**src/rtl/bus_sequencer.sv**
```systemverilog
// bus_sequencer: sequences the 4-bit multiplexed external bus across the
// 8-subcycle system cycle (A1,A2,A3,M1,M2,X1,X2,X3). Drives the address
// nibbles, CM-ROM/CM-RAM strobes and the PC increment pulse, and runs the
// two-system-cycle FIN sequence (ROM addressed from pair 0, fetched byte
// written into the pair selected by the FIN opcode).
//
// Ports:
//   clock      : system clock
//   reset      : synchronous, active-high reset
//   cycle      : subcycle index (0=A1 .. 7=X3)
//   inst       : latched instruction byte
//   two_word   : current system cycle is the second word of a 2-word inst
//   pc         : current program counter
//   pair0      : register pair 0 {r0,r1}
//   pair_sel   : register pair addressed by inst[3:1]
//   bus_out    : nibble driven onto the data bus
//   bus_oe     : bus_out drive enable
//   cm_rom     : ROM command strobe
//   cm_ram     : RAM command strobe
//   pc_inc     : one-subcycle PC increment pulse
//   fin_active : high for the whole FIN fetch system cycle
//   fin_write  : register file write enable for fetched data
//   fin_low    : 0 = high nibble to even reg, 1 = low nibble to odd reg
module bus_sequencer (
  input  logic        clock,
  input  logic        reset,
  input  logic [2:0]  cycle,
  input  logic [7:0]  inst,
  input  logic        two_word,
  input  logic [11:0] pc,
  input  logic [7:0]  pair0,
  input  logic [7:0]  pair_sel,
  output logic [3:0]  bus_out,
  output logic        bus_oe,
  output logic        cm_rom,
  output logic        cm_ram,
  output logic        pc_inc,
  output logic        fin_active,
  output logic        fin_write,
  output logic        fin_low
);

  localparam int unsigned ADDR_W = 12;

  localparam logic [2:0] CYC_A1 = 3'd0;
  localparam logic [2:0] CYC_A2 = 3'd1;
  localparam logic [2:0] CYC_A3 = 3'd2;
  localparam logic [2:0] CYC_M1 = 3'd3;
  localparam logic [2:0] CYC_M2 = 3'd4;
  localparam logic [2:0] CYC_X2 = 3'd6;
  localparam logic [2:0] CYC_X3 = 3'd7;

  localparam logic [3:0] OPR_FIN_SRC = 4'h3;
  localparam logic [3:0] OPR_SRC     = 4'h2;
  localparam logic [3:0] OPR_IO      = 4'hE;

  typedef enum logic {
    NORMAL    = 1'b0,
    FIN_FETCH = 1'b1
  } state_t;

  state_t state, state_nxt;

  logic              is_fin;
  logic              is_src;
  logic [ADDR_W-1:0] addr;

  // Pair index bits are consumed by the register file, not here.
  logic unused_inst_bits;
  assign unused_inst_bits = ^inst[3:1];

  // FIN/SRC decode; a second-word byte is data, never an opcode.
  assign is_fin = (inst[7:4] == OPR_FIN_SRC) && !inst[0] && !two_word;
  assign is_src = (inst[7:4] == OPR_SRC) && inst[0] && !two_word;

  // FIN fetches through pair 0 within the current ROM page.
  assign addr = (state == FIN_FETCH) ? {pc[11:8], pair0} : pc;

  // State register
  always_ff @(posedge clock) begin
    if (reset) state <= NORMAL;
    else       state <= state_nxt;
  end

  // Next state: advances only at the X3 boundary
  always_comb begin
    state_nxt = state;
    if (cycle == CYC_X3) begin
      case (state)
        NORMAL:    if (is_fin) state_nxt = FIN_FETCH;
        FIN_FETCH: state_nxt = NORMAL;
        default:   state_nxt = NORMAL;
      endcase
    end
  end

  // Per-subcycle bus, strobe and FIN outputs, all forced low under reset
  always_comb begin
    bus_out    = 4'h0;
    bus_oe     = 1'b0;
    cm_rom     = 1'b0;
    cm_ram     = 1'b0;
    pc_inc     = 1'b0;
    fin_active = 1'b0;
    fin_write  = 1'b0;
    fin_low    = 1'b0;
    if (!reset) begin
      case (cycle)
        CYC_A1: begin
          bus_out = addr[3:0];
          bus_oe  = 1'b1;
        end
        CYC_A2: begin
          bus_out = addr[7:4];
          bus_oe  = 1'b1;
        end
        CYC_A3: begin
          bus_out = addr[11:8];
          bus_oe  = 1'b1;
          cm_rom  = 1'b1;
          cm_ram  = 1'b1;
          pc_inc  = (state == NORMAL);
        end
        CYC_M2: begin
          if (state == NORMAL && inst[7:4] == OPR_IO) begin
            cm_rom = 1'b1;
            cm_ram = 1'b1;
          end
        end
        CYC_X2: begin
          if (state == NORMAL && is_src) begin
            bus_out = pair_sel[7:4];
            bus_oe  = 1'b1;
            cm_rom  = 1'b1;
            cm_ram  = 1'b1;
          end
        end
        CYC_X3: begin
          if (state == NORMAL && is_src) begin
            bus_out = pair_sel[3:0];
            bus_oe  = 1'b1;
          end
        end
        default: ;
      endcase

      if (state == FIN_FETCH) begin
        fin_active = 1'b1;
        // ROM data appears on M1 (high nibble) then M2 (low nibble)
        if (cycle == CYC_M1) begin
          fin_write = 1'b1;
          fin_low   = 1'b0;
        end else if (cycle == CYC_M2) begin
          fin_write = 1'b1;
          fin_low   = 1'b1;
        end
      end
    end
  end

endmodule

```
**config.mk**
```make
export PLATFORM = asap7
export DESIGN_NAME = bus_sequencer
export DESIGN_NICKNAME = d
export VERILOG_FILES = /design/src/rtl/bus_sequencer.sv
export SDC_FILE = /design/constraint.sdc
export NUM_CORES = 1
export LEC_CHECK = 0
export BUFFER_PORTS_ARGS = -buffer_cell BUFx2_ASAP7_75t_R
export CAP_MARGIN = 20
export CORE_ASPECT_RATIO = 1.5
export CORE_UTILIZATION = 35
export CORNER = WC
export CTS_BUF_LIST = BUFx8_ASAP7_75t_R
export CTS_CLUSTER_DIAMETER = 50
export DETAILED_ROUTE_END_ITERATION = 12
export MAX_ROUTING_LAYER = M5
export PLACE_DENSITY = 0.83
export SLEW_MARGIN = 30
export SYNTH_ARGS = -nofsm -noshare
export SYNTH_HDL_FRONTEND = slang
export SYNTH_SLANG_ARGS = --single-unit
```
**constraint.sdc**
```tcl
# times in ps, capacitances in fF
create_clock -name clock -period 370 [get_ports clock]
set_clock_uncertainty 10 [all_clocks]
set_input_delay 55.5 -clock clock [delete_from_list [all_inputs] [get_ports clock]]
set_output_delay 55.5 -clock clock [all_outputs]
set_load 5 [all_outputs]
```
==> summary.md <==
| Metric | Value |
|---|---|
| Status | finished, violations left |
| Violated checks | negative setup slack |
| Largest register FFs | 1 |
| Worst EP arrival | 335 ps |
| DP HPWL | 223.6 µm |
| Worst path max stage delay | between 70 and 80 ps |
| Synthesis warning total | 1 |
| Hold Crit Class | input pin to register |
| Register area share after synthesis | 0.03401 |
| Max-cap violations | 0 |
| GRT Overall Usage | 0.08154 |
| Die W | 6.040 µm |
| Most common cell on crit path | BUFx6f |
| Worst Setup End Kind | output pin |
| Share of layout cells above drive strength 1 | 0.6200 |
| Final period utilization | 1.081 |
| Storage cell area | 0.2916 µm² |
| # diodes | 0 |
| Global-route wire length before repair | 417 µm |
| Final setup violation count | 7 |
| Synth top area share | 0.09184 |
| Crit path launch type | register |
| PortBufs | 49 |
| DRT Wirelength | 249 µm |
| Post-synthesis cell type count | 27 |
| Row count | 22 |
| Post-Syn Area | between 8 and 9 µm² |
| Largest registers | state x1 |
| Most frequent cells in the layout | 56 x BUFx2, 18 x INVx1, 9 x AO21x1, 8 x NOR2x1, 7 x BUFx6f |
| Vias in the first global route | 1070 |
| Critical path class | register to output pin |
| Worst setup margin | -30.15 ps |
| Max Clock Freq | 2499 MHz |
| Largest net degree at the start of global routing | 9 |
| Clk Latency, worst-skew pair | 0.04 ps |
| Max Transition Viols Final | 0 |
| LEAKAGE | 209.9 nW |
| Routability-driven placement congestion ratio | ~0.55 |
| Area of the multi-input gates | roughly 6.7 µm² |
| CP max FO | 8 |
| Mapped Cells | 87 |
| DP Worst Slack | -40.64 ps |
| Final nets | 194 |
| DRT antenna net count | 0 |
| Hold_ws | about 100 ps |
| Largest reg by FF count | state |
| Via count | 1037 |
| Cell taking the most area after synthesis | AO21x1 |
| Core area | 23.74 µm² |
| Slew HR | 0.8245 |
| RSZ-0062 raised after global routing | yes |
| Worst Path Required | 305 ps |
| Post-CTS setup buffer count | 0 |
| First drt pass iteration count | 2 |
| Worst Path Buf+Inv | 2 |
| Cell family with most CP delay | simple AND/OR/NAND/NOR gates |
| Mean routed wirelength per cell | 1.284 µm |
| Total die area | approximately 49 µm² |
| DRC | 0 |
| Final total power | about 24 µW |
| Initial detailed-routing violation count | 12 |
| Tmin final | 400.1 ps |
| Cell area power density | 1587 nW/µm² |
| Initial Utilization | 0.3612 |
| Post-synth net total | 129 |
| Syn-to-layout area delta | 75.00% |
| Fillers | 142 |
| VDD IR max | roughly 640 µV |
| Most common cell after layout, fill and taps aside | BUFx2 |
| I/O Pins | 53 |
| Number of vias per cell | 5.345 |
| Syn Area/Cell | 0.09854 µm² |
| Final core utilization | 0.6321 |
| CTS Hold Bufs | 0 |
| CP Cell Sequence | BUFx6f, AND5x2, AND2x4, OR3x1, AND4x2, BUFx6f |
| Die height | between 8 and 9 µm |
| Total grt overflow | 0 |
| Slew @ Worst Pin | between 50 and 60 ps |
| Reg clk slew, reported paths | roughly 0.12 ps |
| Yosys reg bits | 1 |
| Final Hold Viols | 0 |
| Synth area leaders | AO21x1 9.2%, INVx1 9.2%, NOR2x1 8.2%, AND5x2 6.8%, OA222x2 6.1% |
| Slowest stage cell on the critical path | DFFHQNx1 |
-- where the power goes --
group | leakage (nW) | total, mW | switching [mW] | internal [mW]
registers | 2.50 | 0.00262 | 0.00000408 | 0.00262
logic | 207 | 0.0212 | 0.00917 | 0.0118
clock network | 0 | 0 | 0 | 0
-- layer usage --
| metal | wire (µm) | GRT usage | vias up |
|---|---|---|---|
| M2 | 71 | 0.1010 | 516 |
| M4 | 16 | 0.01620 | 33 |
| M5 | 23 | 0.02296 | 0 |
| M3 | 137 | 0.1558 | 61 |
| M7 | 0 | - | - |
| M6 | 0 | - | 0 |
| M1 | - | - | 427 |
-- area by class of cell --
class	instances	share of cell area
sequential	1	0.01944
inverter	20	0.06122
timing repair buffer	69	0.3868
multi-input combinational	60	0.4470
tap	44	0.08552
-- tightest hold or removal path, delay by kind of cell --
kind,cells,cell delay (ps)
AOI/OAI and AO/OA,1,31
buffers and inverters,2,41
-- synth_stat cells (all sizes together) --
library cell / count
INV: 20
AO21: 9
NOR2: 8
BUF: 6
NAND2: 6
OR3: 6
OA21: 5
AND3: 4
AND4: 4
OR2: 4
AND5: 3
AO221: 3
OA222: 3
AOI21: 2
AND2: 1
DFFHQN: 1
NOR3: 1
OAI21: 1
-- stage by stage --
stage                     instances  TNS (ps)  area, µm²
after floorplan                  87    -156.6      8.617
after global placement          193    -187.3      14.29
after detailed placement        193    -208.3      14.29
after CTS                       194    -170.5      14.89
after global routing            194    -226.5      15.00
final                           194    -181.6      15.00
-- kinds of logic (layout without fill, tap and decap cells) --
| family | Yosys count | in the layout | synth area share |
|---|---|---|---|
| compound gates | 23 | 23 | 0.3095 |
| buf+inv | 26 | 89 | 0.1905 |
| simple gates | 37 | 37 | 0.4660 |
| flops | 1 | 1 | 0.03401 |
-- final timing paths --
path                            start  endpoint  slack (ps)  cells past startpoint
worst max-delay path            state    cm_rom         -30                      6
worst min-delay path            reset     state         105                      3
worst max register to register  state     state         107                      4
worst min register to register  state     state         168                      4
-- repair_timing --
item	4_1_cts	5_1_grt
pin swaps	6	1
endpoints found under the setup margin	7	7
cloned	1	0
resized for setup	21	1
No activity file was read; power rests on OpenSTA's default activity.
